--- src/rtl/g15_pwrseq_pkg.sv ---
// Shared types for the G-15 power-up sequencer: state encoding seen on dbg_state,
// default durations and the registered output decode.
package g15_pwrseq_pkg;

  localparam int TW = 12;

  localparam int T_CLEAR_DEF   = 150;
  localparam int T_PRE_OP_DEF  = 30;
  localparam int T_OP_DEF      = 60;
  localparam int T_POST_OP_DEF = 30;
  localparam int T_SETTLE_DEF  = 120;
  localparam int T_ATS_DEF     = 30;
  localparam int T_NT_DEF      = 120;
  localparam int T_TAPE_TO_DEF = 4000;

  typedef enum logic [3:0] {
    ST_IDLE    = 4'd0,
    ST_CLEAR   = 4'd1,
    ST_PRE_OP  = 4'd2,
    ST_OP      = 4'd3,
    ST_POST_OP = 4'd4,
    ST_SET1    = 4'd5,
    ST_ATS1    = 4'd6,
    ST_TAPE1   = 4'd7,
    ST_SET2    = 4'd8,
    ST_NT      = 4'd9,
    ST_SET3    = 4'd10,
    ST_ATS2    = 4'd11,
    ST_TAPE2   = 4'd12,
    ST_SET4    = 4'd13,
    ST_RUN     = 4'd14,
    ST_FAULT   = 4'd15
  } pwrseq_state_t;

  typedef struct packed {
    logic clear;
    logic op;
    logic no_op;
    logic ats;
    logic nt;
    logic go;
    logic busy;
    logic running;
  } pwr_out_t;

  localparam pwr_out_t OUT_RST = '{clear: 1'b0, op: 1'b0, no_op: 1'b1, ats: 1'b0,
                                   nt: 1'b0, go: 1'b0, busy: 1'b0, running: 1'b0};

  function automatic bit dur_ok(input int t);
    return (t >= 1) && (t <= 4095);
  endfunction

  function automatic pwr_out_t decode(input pwrseq_state_t s);
    pwr_out_t o;
    o = OUT_RST;
    case (s)
      ST_CLEAR:              o.clear = 1'b1;
      ST_PRE_OP, ST_POST_OP: o.no_op = 1'b0;
      ST_OP: begin
        o.no_op = 1'b0;
        o.op    = 1'b1;
      end
      ST_ATS1, ST_ATS2:      o.ats = 1'b1;
      ST_NT:                 o.nt = 1'b1;
      ST_RUN:                o.go = 1'b1;
      default: ;
    endcase
    o.busy    = !(s inside {ST_IDLE, ST_RUN, ST_FAULT});
    o.running = (s == ST_RUN);
    return o;
  endfunction

endpackage

--- src/rtl/pwrseq_tick_timer.sv ---
// Per-state tick_ms counter; done fires on the tick that completes `limit` ticks.
module pwrseq_tick_timer
  import g15_pwrseq_pkg::*;
(
  input  logic          CLOCK,
  input  logic          clr_i,
  input  logic          en_i,
  input  logic          tick_i,
  input  logic [TW-1:0] limit_i,
  output logic          done_o
);

  localparam logic [TW-1:0] ONE = 1;

  logic [TW-1:0] cnt_q;

  assign done_o = en_i & tick_i & (cnt_q == (limit_i - ONE));

  always_ff @(posedge CLOCK) begin
    if (clr_i) cnt_q <= '0;
    else if (en_i && tick_i) cnt_q <= cnt_q + ONE;
  end

endmodule

--- src/rtl/power_sequencer.sv ---
// G-15 power-up sequencer: clear, OP pulse, timing-track read-in, NT transfer, loader read-in, GO.
// Optional tape-wait timeout to FAULT is enabled by defining PWRSEQ_TAPE_TIMEOUT_EN.
module power_sequencer
  import g15_pwrseq_pkg::*;
#(
  parameter int T_CLEAR   = T_CLEAR_DEF,
  parameter int T_PRE_OP  = T_PRE_OP_DEF,
  parameter int T_OP      = T_OP_DEF,
  parameter int T_POST_OP = T_POST_OP_DEF,
  parameter int T_SETTLE  = T_SETTLE_DEF,
  parameter int T_ATS     = T_ATS_DEF,
  parameter int T_NT      = T_NT_DEF,
  parameter int T_TAPE_TO = T_TAPE_TO_DEF
) (
  input  logic       CLOCK,
  input  logic       rst,
  input  logic       tick_ms,
  input  logic       start,
  input  logic       abort,
  input  logic       WAIT_FOR_TAPE,
  output logic       PWR_CLEAR,
  output logic       PWR_NO_CLEAR,
  output logic       PWR_OP,
  output logic       PWR_NO_OP,
  output logic       PWR_ATS,
  output logic       PWR_NT,
  output logic       SW_GO,
  output logic       busy,
  output logic       running,
  output logic       fault,
  output logic [3:0] dbg_state
);

  if (!dur_ok(T_CLEAR) || !dur_ok(T_PRE_OP) || !dur_ok(T_OP) || !dur_ok(T_POST_OP) ||
      !dur_ok(T_SETTLE) || !dur_ok(T_ATS) || !dur_ok(T_NT) || !dur_ok(T_TAPE_TO)) begin : g_bad_dur
    $fatal(1, "power_sequencer: every duration parameter must be in 1..4095");
  end

  pwrseq_state_t state_q, state_d;
  pwr_out_t      out_q;
  logic          wft_q;
  logic          tape_fall;
  logic          tmr_en, tmr_done;
  logic [TW-1:0] limit;

  assign tape_fall = wft_q & ~WAIT_FOR_TAPE;

  always_comb begin
    limit  = 12'd1;
    tmr_en = 1'b1;
    case (state_q)
      ST_CLEAR:                            limit = 12'(T_CLEAR);
      ST_PRE_OP:                           limit = 12'(T_PRE_OP);
      ST_OP:                               limit = 12'(T_OP);
      ST_POST_OP:                          limit = 12'(T_POST_OP);
      ST_SET1, ST_SET2, ST_SET3, ST_SET4:  limit = 12'(T_SETTLE);
      ST_ATS1, ST_ATS2:                    limit = 12'(T_ATS);
      ST_NT:                               limit = 12'(T_NT);
`ifdef PWRSEQ_TAPE_TIMEOUT_EN
      ST_TAPE1, ST_TAPE2:                  limit = 12'(T_TAPE_TO);
`endif
      default:                             tmr_en = 1'b0;
    endcase
  end

  always_comb begin
    state_d = state_q;
    if (abort) begin
      state_d = ST_IDLE;
    end else begin
      case (state_q)
        ST_IDLE: if (start) state_d = ST_CLEAR;
        ST_TAPE1, ST_TAPE2: begin
          // a tape fall beats a coincident timeout
          if (tape_fall) state_d = pwrseq_state_t'(state_q + 4'd1);
`ifdef PWRSEQ_TAPE_TIMEOUT_EN
          else if (tmr_done) state_d = ST_FAULT;
`endif
        end
        ST_RUN, ST_FAULT: ;
        default: if (tmr_done) state_d = pwrseq_state_t'(state_q + 4'd1);
      endcase
    end
  end

  pwrseq_tick_timer u_timer (
    .CLOCK   (CLOCK),
    .clr_i   (rst | (state_d != state_q)),
    .en_i    (tmr_en),
    .tick_i  (tick_ms),
    .limit_i (limit),
    .done_o  (tmr_done)
  );

  always_ff @(posedge CLOCK) begin
    if (rst) begin
      state_q <= ST_IDLE;
      out_q   <= OUT_RST;
    end else begin
      state_q <= state_d;
      out_q   <= decode(state_d);
    end
  end

  always_ff @(posedge CLOCK) wft_q <= WAIT_FOR_TAPE;

`ifdef PWRSEQ_TAPE_TIMEOUT_EN
  logic fault_q;
  always_ff @(posedge CLOCK) begin
    if (rst) fault_q <= 1'b0;
    else     fault_q <= (state_d == ST_FAULT);
  end
  assign fault = fault_q;
`else
  assign fault = 1'b0;
`endif

  assign PWR_CLEAR    = out_q.clear;
  assign PWR_NO_CLEAR = ~out_q.clear;
  assign PWR_OP       = out_q.op;
  assign PWR_NO_OP    = out_q.no_op;
  assign PWR_ATS      = out_q.ats;
  assign PWR_NT       = out_q.nt;
  assign SW_GO        = out_q.go;
  assign busy         = out_q.busy;
  assign running      = out_q.running;
  assign dbg_state    = state_q;

endmodule

--- config.mk ---
export PLATFORM = ihp-sg13g2
export DESIGN_NAME = power_sequencer
export DESIGN_NICKNAME = d
export VERILOG_FILES = /design/src/rtl/g15_pwrseq_pkg.sv /design/src/rtl/pwrseq_tick_timer.sv /design/src/rtl/power_sequencer.sv
export SDC_FILE = /design/constraint.sdc
export NUM_CORES = 1
export LEC_CHECK = 0
export ABC_CLOCK_PERIOD_IN_PS = 3700
export CORE_MARGIN = 20
export CORE_UTILIZATION = 65
export CTS_CLUSTER_DIAMETER = 150
export DETAILED_ROUTE_END_ITERATION = 12
export DONT_BUFFER_PORTS = 1
export PLACE_DENSITY = 0.95
export SLEW_MARGIN = 20
export SYNTH_ARGS = -nofsm -noshare
export SYNTH_HDL_FRONTEND = slang
export SYNTH_SLANG_ARGS = --single-unit
--- constraint.sdc ---
create_clock -name CLOCK -period 3.7 [get_ports CLOCK]
set_input_delay 0.37 -clock CLOCK [delete_from_list [all_inputs] [get_ports CLOCK]]
set_output_delay 0.37 -clock CLOCK [all_outputs]
set_load 0.01 [all_outputs]
### After elaboration in Yosys (flattened, before gate mapping)

Index checks and enable logic that the tools add are counted.

| storage, ports and cells | value |
|---|---|
| input bits | 6 |
| word-level logic and storage cells | 71 |
| flip-flop bits (word level) | 25 |
| output and inout bits | 14 |

| cells by class | value |
|---|---|
| $add $sub $neg | 3 |
| bitwise gates (word level) | 6 |
| eq/ne operators | 26 |
| reduce and logical (&&, ||, !) cells | 12 |
| multiplexer cells | 13 |

Operators with widths:

| operator | count |
|---|---|
| $eq A4 B4 Y1 const B | 12 |
| $pmux W8 S4 | 1 |
| $eq A4 B3 Y1 const B | 6 |
| $eq A4 B2 Y1 const B | 4 |
| $mux W4 | 4 |
| $add A12 B1 Y12 const B | 1 |
| $eq A12 B12 Y1 | 1 |
| $pmux W4 S3 | 1 |
| $reduce_or A11 Y1 | 1 |
| $sub A8 B1 Y9 const B | 1 |
| $eq A4 B1 Y1 const B | 2 |
| $logic_not A4 Y1 | 2 |
| $mux W1 | 7 |
| $reduce_or A2 Y1 | 3 |
| $reduce_or A5 Y1 | 1 |
| $add A4 B1 Y4 const B | 1 |
| $ne A4 B4 Y1 | 1 |
| $reduce_or A4 Y1 | 1 |
| $and A1 B1 Y1 | 3 |
| $reduce_bool A3 Y1 | 1 |
| $reduce_or A3 Y1 | 1 |
| $not A1 Y1 | 2 |
| $logic_and A1 B1 Y1 | 1 |
| $logic_not A1 Y1 | 1 |
| $or A1 B1 Y1 | 1 |

### Depth between registers and ports, before layout

Gate-level depths: netlist of run 1.

| logic depth | value |
|---|---|
| word-level depth | 12 |
| gate-level depth with buffers | 11 |
| mapped depth without buffers | 8 |

### Cells and area by module

Synthesis of run 1 repeated with hierarchy kept, for this count alone.

| second synthesis, totals | value |
|---|---|
| cell total of the unflattened synthesis | 217 |
| area, all modules | 3193.3 µm² |

Modules (own cells, without submodules):

| module | instances | sequential area each (µm²) | area an instance (µm²) | cells an instance |
|---|---|---|---|---|
| pwrseq_tick_timer | 1 | 587.9 | 1672.9 | 111 |
| power_sequencer | 1 | 587.9 | 1520.4 | 106 |

### Worst setup path after synthesis of run 1

No wires, ideal clock.

| timing | value |
|---|---|
| path kind | reg2reg |
| start point | reg state_q[0] (netlist: dbg_state[0]) |
| end point | reg u_timer.cnt_q[11] |
| arrival time | 1.493 ns |
| data required time | 3.579 ns |
| slack | 2.085 ns |
| period minus slack after synthesis | 1.615 ns |
| path buffers | 1 |
| stages on the path, launching flop included | 10 |
| setup time | 0.121 ns |
| cell sequence | dfrbpq_1 > buf_8 > mux2_1 > a21oi_2 > and4_2 > and4_1 > and2_2 > nand4_1 > xor2_1 > nor2_1 |

| on the way | value |
|---|---|
| word-level cells in the longest chain between the ends | 11 |
| elaborated cells on any way between the ends | 36 |
| classes of those cells | add/sub: 2; eq/ne: 17; mux: 7; bitwise: 3; reduce/logical: 7 |

RTL lines:

| item | RTL line | source |
|---|---|---|
| from (decl) | power_sequencer.sv:39 | `pwrseq_state_t state_q, state_d;` |
| from (signal assigned) | power_sequencer.sv:100 | `state_q <= state_d;` |
| $eq A4 B4 Y1 (tied with other cells) | power_sequencer.sv:51 | `case (state_q)` |
| $reduce_or A5 Y1 (no line) / $reduce_or A4 Y1 (equally long branches) | n/a |  |
| $pmux W8 S4 | power_sequencer.sv:51 |  |
| $sub A8 B1 Y9 | pwrseq_tick_timer.sv:17 | `assign done_o = en_i & tick_i & (cnt_q == (limit_i - ONE));` |
| $eq A12 B12 Y1 | pwrseq_tick_timer.sv:17 |  |
| $and A1 B1 Y1 | pwrseq_tick_timer.sv:17 |  |
| $mux W4 | power_sequencer.sv:81 | `default: if (tmr_done) state_d = pwrseq_state_t'(state_q + 4'd1);` |
| $pmux W4 S3 | power_sequencer.sv:71 | `case (state_q)` |
| $mux W4 | power_sequencer.sv:68 | `if (abort) begin` |
| $ne A4 B4 Y1 | power_sequencer.sv:88 | `.clr_i (rst \| (state_d != state_q)),` |
| $or A1 B1 Y1 | power_sequencer.sv:88 |  |
| to (signal assigned) | pwrseq_tick_timer.sv:21 | `else if (en_i && tick_i) cnt_q <= cnt_q + ONE;` |
| to (decl) | pwrseq_tick_timer.sv:15 | `logic [TW-1:0] cnt_q;` |

Several ways; a longest one is shown, not always the timed one.
A chain may end at the register's enable or synchronous reset.

### Worst setup path after layout of run 1

| timing | value |
|---|---|
| start point | reg state_q[1] (netlist: dbg_state[1]) |
| end point | reg out_q (netlist bit busy) |

| on the way | value |
|---|---|
| word-level cells in the longest chain between the ends | 12 |
| elaborated cells on any way between the ends | 38 |
| classes of those cells | add/sub: 2; eq/ne: 18; mux: 7; bitwise: 2; reduce/logical: 9 |

RTL lines:

| item | RTL line | source |
|---|---|---|
| $eq A4 B4 Y1 (tied with other cells) | power_sequencer.sv:51 |  |
| $reduce_or A5 Y1 (no line) / $reduce_or A4 Y1 (equally long branches) | n/a |  |
| $pmux W8 S4 | power_sequencer.sv:51 |  |
| $sub A8 B1 Y9 | pwrseq_tick_timer.sv:17 |  |
| $eq A12 B12 Y1 | pwrseq_tick_timer.sv:17 |  |
| $and A1 B1 Y1 | pwrseq_tick_timer.sv:17 |  |
| $mux W4 | power_sequencer.sv:81 |  |
| $pmux W4 S3 * | power_sequencer.sv:71 |  |
| $mux W4 * | power_sequencer.sv:68 |  |
| $eq A4 B4 Y1 / $logic_not A4 Y1 (equally long branches) | g15_pwrseq_pkg.sv:68 | `o.busy = !(s inside {ST_IDLE, ST_RUN, ST_FAULT});` |
| $reduce_bool A3 Y1 * | g15_pwrseq_pkg.sv:68 |  |
| $logic_not A1 Y1 * | g15_pwrseq_pkg.sv:68 |  |
| to (signal assigned) | power_sequencer.sv:101 | `out_q <= decode(state_d);` |
| to (decl) | power_sequencer.sv:40 | `pwr_out_t out_q;` |

Mark *: on every way between the ends. The rest lies on a longest branch, timed or not.

==> flow_summary_export.csv, run 1 <==
group,metric,value,unit
placed_design,hpwl,3816,µm
worst_hold_path,hp-start,"WAIT_FOR_TAPE",
synthesis,synth-seq-cells,24,
clock_network,clock-root-buffer,"buf_2",
timing,period_share,61.46,%
synthesis,yosysTopAreaCellShare,38.30,%
synthesis,yosysTopAreaCell,"dfrbpq_1",
power_and_ir_drop,power.total,444.3,µW
worst_setup_path,rrSetupSlack,1.43,ns
floorplanning,num_io_pins,20,
route,drtPass1Iterations,4,
clock_network,cts.path.max_buffers,2,
worst_setup_path,path_max_fanout,8,
cells_and_area,drive_gt1_share,7.173,%
power_and_ir_drop,swShare,13.84,%
global_route,use_metal3,9.648,%
timing,hold_viol,0,
global_route,grt_pass1_vias,1399,
power_and_ir_drop,power.share.combinational,4.6,%
route,drtIter0Drc,124,
power_and_ir_drop,p_leak,0.08400,µW
global_route,grt_overflow,0,
worst_setup_path,critPathRequiredTime,3.78,ns
worst_setup_path,slowest_stage,"a221oi_1",
cells_and_area,n_antenna_cell,0,
global_route,grt_antenna_before_repair,0,
power_and_ir_drop,power.density,138.4,nW/µm²
global_route,metal2_usage,13.44,%
worst_setup_path,end_kind,"register",
synthesis,netlist_instances,209,
synthesis,ys_warn_count,1,
timing,slew_violations,0,
worst_setup_path,r2r_start,"dbg_state[1]$_SDFF_PP0_",
floorplanning,n_tap_cell,0,
synthesis,yosysSeqAreaShare,38.30,%
clock_network,clk_pin_slew,0.06,ns
clock_network,cts.sinks,24,
route,drt_wl_total,4765,µm
timing,worstMarginPinSlew,0.4613,ns
worst_setup_path,path_class,"reg -> reg",
outcome,outcome,"finished clean",
worst_setup_path,path_buf_inv,2,
worst_setup_path,crit_cells,10,
power_and_ir_drop,pwr-share-seq,78.7,%
clock_network,clk_latency,0.19,ns
worst_setup_path,crit_chain,"buf_1 > buf_1 > nand2b_2 > nand2_2 > or3_1 > a221oi_1 > nand2_2 > a221oi_1 > and4_1 > nor3_1",
worst_setup_path,path_delay_family,"compound AO/OA/AOI/OAI gates",
timing,setup_viol,0,
worst_setup_path,start_kind,"register",
route,drt.antenna.violating_nets,0,
clock_network,h-tree-depth,2,
route,vias,1431,
timing,finClkSkew,0.006853,ns
route,dr_wl_metal3,2245,µm
worst_setup_path,crit_start,"dbg_state[1]$_SDFF_PP0_",
global_route,grt_max_degree,9,
timing,max_freq,439.7,MHz
route,wl_metal4,160,µm
clock_network,cts_hold_buf,0,
synthesis,ys.flop_type,"dfrbpq_1",
placed_design,gp_congestion,0.4987,
job,maxCapViolCount,0,
floorplanning,initial_core_util,70.09,%
timing,fin_tns_setup,0,ns
cells_and_area,nets,245,
power_and_ir_drop,p_int,382.8,µW
global_route,grt_use_total,5.693,%
global_route,grt_busiest_layer,"Metal2",
cells_and_area,fill_cells,219,
synthesis,ys_top_cells_by_count,"nor2_1, dfrbpq_1, nor3_1, o21ai_1, and2_1",
timing,fanout_violations,0,
power_and_ir_drop,clock_power_share,16.7,%
floorplanning,coreArea,4380,µm²
synthesis,synthTopCellsByArea,"dfrbpq_1, nor2_1, xor2_1",
clock_network,cts-buffers-inserted,5,
worst_setup_path,reg2reg_to,"busy$_SDFF_PP0_",
synthesis,yosysMostFrequentCell,"nor2_1",
synthesis,syn_area,3070,µm²
timing,min_period,2.274,ns
route,vias_per_cell,6.038,
floorplanning,die_area,11820,µm²
synthesis,synth.distinct_cells,37,
clock_network,cts-resized-gates,0,
worst_hold_path,hold_path_class,"in -> reg",
route,detail_route.wl_per_cell,20.11,µm
worst_setup_path,crit_path_max_incr_delay,0.41,ns
floorplanning,dieHeight,108.7,µm
placed_design,numPortBuffers,0,
power_and_ir_drop,ir_worst_vdd,0.9076,mV
global_route,grt_pass1_wl,7826,µm
route,drc,0,
power_and_ir_drop,power.switching,61.51,µW
clock_network,postCtsSetupBuffers,0,
worst_setup_path,crit_arrival,2.36,ns
clock_network,tritoncts,"built",
cells_and_area,syn_to_final_growth,4.551,%
timing,rsz0062_at_grt,"no",
worst_setup_path,cp-endpoint,"busy$_SDFF_PP0_",
worst_setup_path,ff2ff_path_depth,10,
floorplanning,rows,17,
floorplanning,die_w,108.7,µm
timing,relSlewSlack,81.60,%
synthesis,syn_area_per_cell,14.69,µm²
global_route,grtUsagemetal4,0.1609,%
route,wl_metal2,2342,µm
## through the flow
stage                     utilization, %  area [µm²]  instances  hold slack [ns]  setup WS, ns
after detailed placement           72.25        3164        232           0.3330         1.465
final                              73.28        3210        237           0.1965         1.426
after global placement             72.25        3164        232           0.3291         1.573
after CTS                          73.28        3210        237           0.1835         1.459
after global routing               73.28        3210        237           0.1661         1.277
after floorplan                        -        3237        232           0.3071         2.085
## power groups by stage
stage | sequential [µW] | combinational [µW] | clock [µW]
global placement | 356 | 19.7 | 0
finish | 350 | 20.6 | 74.1
floorplan | 356 | 17.4 | 0
detailed placement | 356 | 20.0 | 0
CTS | 349 | 20.0 | 77.9
global route | 349 | 23.4 | 85.4
## worst min-delay path by stage
stage          cells past startpoint                              to
2_1_floorplan                      2  u_timer.cnt_q[11]$_SDFFE_PP0P_
3_3_place_gp                       2  u_timer.cnt_q[11]$_SDFFE_PP0P_
3_5_place_dp                       2  u_timer.cnt_q[11]$_SDFFE_PP0P_
4_1_cts                            0                   wft_q$_DFF_P_
5_1_grt                            0                   wft_q$_DFF_P_
6_report                           0                   wft_q$_DFF_P_
## registers in the layout, summed over array words and instances (netlist names)
name / cells
PWR_OP: 1
u_timer.cnt_q: 12
dbg_state: 4
PWR_ATS: 1
wft_q: 1
SW_GO: 1
busy: 1
PWR_NO_OP: 1
PWR_CLEAR: 1
PWR_NT: 1
## cell type report
class / instances / area [µm²] / share of cell area (%)
flip-flops and latches: 24 / 1176 / 36.63
tie cells: 25 / 181.4 / 5.653
multi-input cells: 163 / 1673 / 52.12
clock buffers: 5 / 45.36 / 1.413
inverters: 6 / 32.66 / 1.018
repair buffers: 14 / 101.6 / 3.166
## layout by cell type (no fill, tap or decap), types with 2 or more instances in the layout
master	synthesis	final
o21ai_1	13	13
a221oi_1	4	4
a21oi_1	9	9
tiehi	1	24
a21o_1	3	3
xnor2_1	5	5
nand3_1	5	5
nor4_2	2	2
inv_1	6	6
or2_1	5	5
nor2b_1	8	8
nand2_2	3	3
buf_1	6	14
and4_1	3	3
buf_2	4	5
mux2_1	3	3
nand2_1	10	10
nor2_1	26	26
xor2_1	9	9
nand2b_1	7	7
dfrbpq_1	24	24
nor3_1	13	13
nand3b_1	4	4
a22oi_1	3	3
nor4_1	5	5
nand2b_2	2	2
and2_1	12	12
or3_1	2	2
## per-layer routing
layer   share of wire [%]  up-vias
Metal4                3.4        2
Metal1                  -      762
Metal5               0.36        -
Metal2                 49      626
Metal3                 47       41
## logic make-up (layout without fill, tap and decap cells)
| logic type | after synthesis | after routing | synth area share, % |
|---|---|---|---|
| xor+xnor | 14 | 14 | 6.620 |
| simple gates | 113 | 113 | 34.93 |
| mux | 3 | 3 | 1.773 |
| compound gates | 33 | 33 | 11.17 |
| other cells | 2 | 25 | 0.4728 |
| buf+inv | 20 | 25 | 6.738 |
| flops | 24 | 24 | 38.30 |
(Power assumes the default switching activity.)
==> inputs of run 2 (changes only) <==
--- a/config.mk
+++ b/config.mk
@@ -5,13 +5,13 @@
 export SDC_FILE = /design/constraint.sdc
 export NUM_CORES = 1
 export LEC_CHECK = 0
-export ABC_CLOCK_PERIOD_IN_PS = 3700
+export ABC_CLOCK_PERIOD_IN_PS = 2100
 export CORE_MARGIN = 20
-export CORE_UTILIZATION = 65
+export CORE_UTILIZATION = 63
 export CTS_CLUSTER_DIAMETER = 150
 export DETAILED_ROUTE_END_ITERATION = 12
 export DONT_BUFFER_PORTS = 1
-export PLACE_DENSITY = 0.95
+export PLACE_DENSITY = 0.93
 export SLEW_MARGIN = 20
 export SYNTH_ARGS = -nofsm -noshare
 export SYNTH_HDL_FRONTEND = slang
==> constraint.sdc (replaced) <==
create_clock -name CLOCK -period 2.1 [get_ports CLOCK]
set_input_delay 0.21 -clock CLOCK [delete_from_list [all_inputs] [get_ports CLOCK]]
set_output_delay 0.21 -clock CLOCK [all_outputs]
set_load 0.01 [all_outputs]
==> flow_summary_export.csv, run 2 (synthesis gave the netlist of run 1 again) <==
group,metric,value,unit
global_route,grt_pass1_vias,1465,
placed_design,place_area,3182,µm²
route,drtIter0Drc,178,
worst_setup_path,slowest_stage,"a221oi_1",
worst_setup_path,r2r_start,"dbg_state[0]$_SDFF_PP0_",
cells_and_area,design_area,3255,µm²
cells_and_area,fill_cells,231,
route,drt_wl_total,5036,µm
clock_network,cts_hold_buf,0,
worst_setup_path,path_buf_inv,3,
route,drc,0,
worst_setup_path,cp-endpoint,"PWR_ATS$_SDFF_PP0_",
power_and_ir_drop,ir_worst_vdd,2.107,mV
route,drtPass1Iterations,4,
route,detail_route.wl_per_cell,21.07,µm
placed_design,gp_congestion,0.4900,
timing,worstMarginPinSlew,0.3321,ns
global_route,grt_pass1_wl,8323,µm
global_route,grt_overflow,0,
clock_network,clk_pin_slew,0.04,ns
cells_and_area,final_cells,239,
floorplanning,rows,17,
worst_hold_path,hold_path_class,"in -> reg",
clock_network,cts-buffers-inserted,5,
timing,setup_ws,0.2348,ns
cells_and_area,syn_to_final_growth,6.028,%
timing,finClkSkew,0.008651,ns
worst_setup_path,path_class,"reg -> reg",
worst_setup_path,ff2ff_path_depth,11,
cells_and_area,largest_register_ff_count,12,
power_and_ir_drop,p_leak,0.08556,µW
cells_and_area,mostFrequentLayoutCells,"nor2_1, dfrbpq_1, tiehi, buf_1",
route,vias_per_cell,6.017,
timing,period_share,88.82,%
floorplanning,die_w,109.8,µm
timing,rsz0062_at_grt,"no",
clock_network,h-tree-depth,2,
cells_and_area,final_util,72.78,%
cells_and_area,final_common_cell,"nor2_1",
clock_network,postCtsSetupBuffers,0,
worst_setup_path,path_delay_family,"compound AO/OA/AOI/OAI gates",
worst_setup_path,crit_start,"dbg_state[0]$_SDFF_PP0_",
floorplanning,n_tap_cell,0,
cells_and_area,drive_gt1_share,7.950,%
cells_and_area,regMostFlops,"u_timer.cnt_q",
placed_design,post-place-cells,234,
worst_setup_path,crit_arrival,1.94,ns
worst_setup_path,crit_cells,11,
job,maxCapViolCount,0,
worst_setup_path,end_kind,"register",
worst_setup_path,critPathRequiredTime,2.18,ns
global_route,grt_max_degree,9,
placed_design,hpwl,4048,µm
clock_network,cts-resized-gates,0,
floorplanning,die_area,12060,µm²
global_route,grt_use_total,5.964,%
route,drt.antenna.violating_nets,0,
cells_and_area,nets,247,
timing,fanout_violations,0,
timing,hold_viol,0,
worst_setup_path,start_kind,"register",
route,vias,1438,
timing,setup_viol,0,
cells_and_area,n_antenna_cell,0,
floorplanning,coreArea,4473,µm²
route,wl_metal2,2476,µm
global_route,grt_antenna_before_repair,0,
timing,relSlewSlack,86.75,%
floorplanning,initial_core_util,68.64,%
worst_setup_path,path_max_fanout,8,
placed_design,numPortBuffers,0,
worst_setup_path,crit_chain,"buf_2 > nand2b_2 > nor4_2 > a221oi_1 > a221oi_1 > buf_1 > nand2_2 > a221oi_1 > buf_1 > nor2_1 > and2_1",
clock_network,tritoncts,"built",
worst_setup_path,crit_path_max_incr_delay,0.31,ns
route,wl_metal4,209,µm
worst_setup_path,rrSetupSlack,0.23,ns
floorplanning,dieHeight,109.8,µm
worst_setup_path,crit_top_cell,"a221oi_1",
clock_network,cts.sinks,24,
timing,min_period,1.865,ns
clock_network,clock-root-buffer,"buf_4",
clock_network,cts.path.max_buffers,2,
timing,slew_violations,0,
timing,max_freq,536.1,MHz
placed_design,place_ws,0.2752,ns
outcome,outcome,"finished clean",
cells_and_area,register_area,1176,µm²
worst_setup_path,reg2reg_to,"PWR_ATS$_SDFF_PP0_",
timing,fin_tns_setup,0,ns
floorplanning,num_io_pins,20,
clock_network,clk_latency,0.19,ns
cells_and_area,multiInputGateArea,1673,µm²
power_and_ir_drop,power.density,256.9,nW/µm²
route,dr_wl_metal3,2335,µm
-- run 2: worst min path at each step --
stage | from | end | slack, ns | depth (start not counted)
final | WAIT_FOR_TAPE | wft_q$_DFF_P_ | 0.05 | 0
after global routing | WAIT_FOR_TAPE | wft_q$_DFF_P_ | 0.03 | 0
after CTS | WAIT_FOR_TAPE | wft_q$_DFF_P_ | 0.04 | 0
after detailed placement | WAIT_FOR_TAPE | wft_q$_DFF_P_ | 0.24 | 0
after global placement | WAIT_FOR_TAPE | wft_q$_DFF_P_ | 0.24 | 0
after floorplan | WAIT_FOR_TAPE | wft_q$_DFF_P_ | 0.24 | 0
-- run 2: power breakdown --
part,switching [µW],internal [µW]
Combinational,24.3,12.6
Sequential,2.04,617
Clock,92.2,87.7
Total,119,718
-- run 2: layer usage --
metal	vias to the layer above	GRT usage [%]	share of wire [%]
Metal1	766	-	-
Metal2	624	14.38	49
Metal3	46	9.956	46
Metal4	2	0	4.2
Metal5	-	0.05992	0.30
-- run 2: through the flow --
step,total power [µW],hold slack [ns]
after floorplan,657.9,0.2422
after global placement,662.1,0.2429
after detailed placement,663.1,0.2436
after CTS,842.1,0.04064
after global routing,860.2,0.02821
final,836.3,0.04613
-- run 2: layout make-up --
cell class,instances,area share [%]
clock buffer,5,2.230
inverter,6,1.003
multi-input combinational,163,51.39
sequential,24,36.12
tie,25,5.574
timing repair buffer,16,3.679
==> inputs of run 3 (changes only) <==
--- a/config.mk
+++ b/config.mk
@@ -11,6 +11,7 @@
 export CTS_CLUSTER_DIAMETER = 150
 export DETAILED_ROUTE_END_ITERATION = 12
 export DONT_BUFFER_PORTS = 1
+export HOLD_SLACK_MARGIN = 0.15
 export PLACE_DENSITY = 0.93
 export SLEW_MARGIN = 20
 export SYNTH_ARGS = -nofsm -noshare
==> flow_summary_export.csv, run 3 (synthesis gave the netlist of run 1 again) <==
group,metric,value,unit
floorplanning,num_io_pins,20,
global_route,grt_use_total,5.998,%
route,vias_per_cell,6.083,
worst_setup_path,path_class,"reg -> reg",
timing,fin_tns_setup,0,ns
worst_setup_path,crit_arrival,1.95,ns
route,drtPass1Iterations,4,
power_and_ir_drop,power.density,255.0,nW/µm²
cells_and_area,final_common_cell,"nor2_1",
timing,finClkSkew,0.008628,ns
clock_network,h-tree-depth,2,
timing,rsz0062_at_grt,"no",
cells_and_area,multiInputGateArea,1673,µm²
worst_setup_path,start_kind,"register",
timing,setup_ws,0.2298,ns
timing,slew_violations,0,
timing,max_freq,534.7,MHz
route,dr_wl_metal3,2356,µm
cells_and_area,final_util,73.51,%
route,drtIter0Drc,158,
timing,whs,0.1940,ns
timing,min_period,1.870,ns
cells_and_area,register_area,1176,µm²
cells_and_area,nets,249,
timing,period_share,89.06,%
route,drt_wl_total,5062,µm
clock_network,cts-buffers-inserted,5,
power_and_ir_drop,p_leak,0.08439,µW
clock_network,postCtsSetupBuffers,0,
floorplanning,dieHeight,109.8,µm
clock_network,cts.path.max_buffers,2,
clock_network,tritoncts,"built",
floorplanning,n_tap_cell,0,
worst_setup_path,critPathRequiredTime,2.18,ns
cells_and_area,n_antenna_cell,0,
global_route,grt_overflow,0,
cells_and_area,regMostFlops,"u_timer.cnt_q",
global_route,grt_pass1_wl,8388,µm
timing,setup_viol,0,
worst_setup_path,path_max_fanout,8,
timing,worstMarginPinSlew,0.3425,ns
worst_setup_path,end_kind,"register",
placed_design,numPortBuffers,0,
route,drt.antenna.violating_nets,0,
global_route,grt_pass1_vias,1481,
power_and_ir_drop,ir_worst_vdd,2.107,mV
placed_design,post-place-cells,234,
clock_network,clk_pin_slew,0.04,ns
route,drc,0,
floorplanning,die_area,12060,µm²
cells_and_area,final_cells,241,
route,detail_route.wl_per_cell,21.00,µm
cells_and_area,mostFrequentLayoutCells,"nor2_1, dfrbpq_1, tiehi, buf_1",
cells_and_area,syn_to_final_growth,7.092,%
cells_and_area,drive_gt1_share,7.884,%
global_route,grt_max_degree,9,
job,maxCapViolCount,0,
outcome,outcome,"finished clean",
worst_hold_path,hold_path_class,"in -> reg",
floorplanning,rows,17,
timing,relSlewSlack,86.34,%
timing,fanout_violations,0,
placed_design,gp_congestion,0.4900,
route,wl_metal4,259,µm
placed_design,hpwl,4048,µm
floorplanning,die_w,109.8,µm
placed_design,place_ws,0.2752,ns
route,wl_metal2,2431,µm
cells_and_area,fill_cells,228,
clock_network,clk_latency,0.19,ns
clock_network,cts-resized-gates,0,
floorplanning,initial_core_util,68.64,%
cells_and_area,largest_register_ff_count,12,
timing,hold_viol,0,
clock_network,clock-root-buffer,"buf_4",
global_route,grt_antenna_before_repair,0,
clock_network,cts.sinks,24,
route,vias,1466,
floorplanning,coreArea,4473,µm²
==> run 3: cell count changes in the layout (fill, tap and decap cells not counted) <==
cell and change:
dlygate4sd3_1 +2
==> run 3: path summary, 6_finish.rpt <==
kind                               endpoint                            from  slack [ns]  cells past startpoint
min reg2reg  u_timer.cnt_q[11]$_SDFFE_PP0P_  u_timer.cnt_q[11]$_SDFFE_PP0P_        0.35                      2
max reg2reg              PWR_ATS$_SDFF_PP0_         dbg_state[0]$_SDFF_PP0_        0.23                     11
max                      PWR_ATS$_SDFF_PP0_         dbg_state[0]$_SDFF_PP0_        0.23                     11
min           u_timer.cnt_q[0]$_SDFFE_PP0P_                         tick_ms        0.19                      3
==> run 3: where the power goes <==
part | internal (µW) | switching (µW)
registers | 617 | 2.00
clock network | 87.7 | 92.1
logic | 14.6 | 24.5
==> run 3: worst max-delay path, cell delays in order (launching register included) <==
cell and delay, ns:
dfrbpq_1 0.23, buf_2 0.18, nand2b_2 0.10, nor4_2 0.12
a221oi_1 0.07, a221oi_1 0.18, buf_1 0.18, nand2_2 0.07
a221oi_1 0.32, buf_1 0.18, nor2_1 0.06, and2_1 0.07
==> run 3: metal layers <==
| layer | vias up | global-route usage, % | part of all wire, % |
|---|---|---|---|
| Metal5 | - | 0.05992 | 0.30 |
| Metal1 | 770 | - | - |
| Metal3 | 59 | 10.04 | 47 |
| Metal4 | 2 | 0 | 5.1 |
| Metal2 | 635 | 14.42 | 48 |
==> run 3: metrics by stage <==
| stage | cell area [µm²] | power [µW] |
|---|---|---|
| 6_report | 3288 | 838.4 |
| 5_1_grt | 3288 | 862.7 |
| 4_1_cts | 3288 | 844.4 |
| 3_5_place_dp | 3182 | 663.1 |
| 3_3_place_gp | 3182 | 662.1 |
| 2_1_floorplan | 3237 | 657.9 |
==> run 3: what timing repair did <==
action	in CTS	in global routing
endpoints found under the hold margin	2	0
setup endpoints to repair	0	0
hold buffers	2	0
==> run 3: final cells by class <==
| type | instances | share of cell area, % |
|---|---|---|
| Timing Repair Buffer | 18 | 4.636 |
| Sequential cell | 24 | 35.76 |
| Multi-Input combinational cell | 163 | 50.88 |
| Tie cell | 25 | 5.519 |
| Clock buffer | 5 | 2.208 |
| Inverter | 6 | 0.9934 |
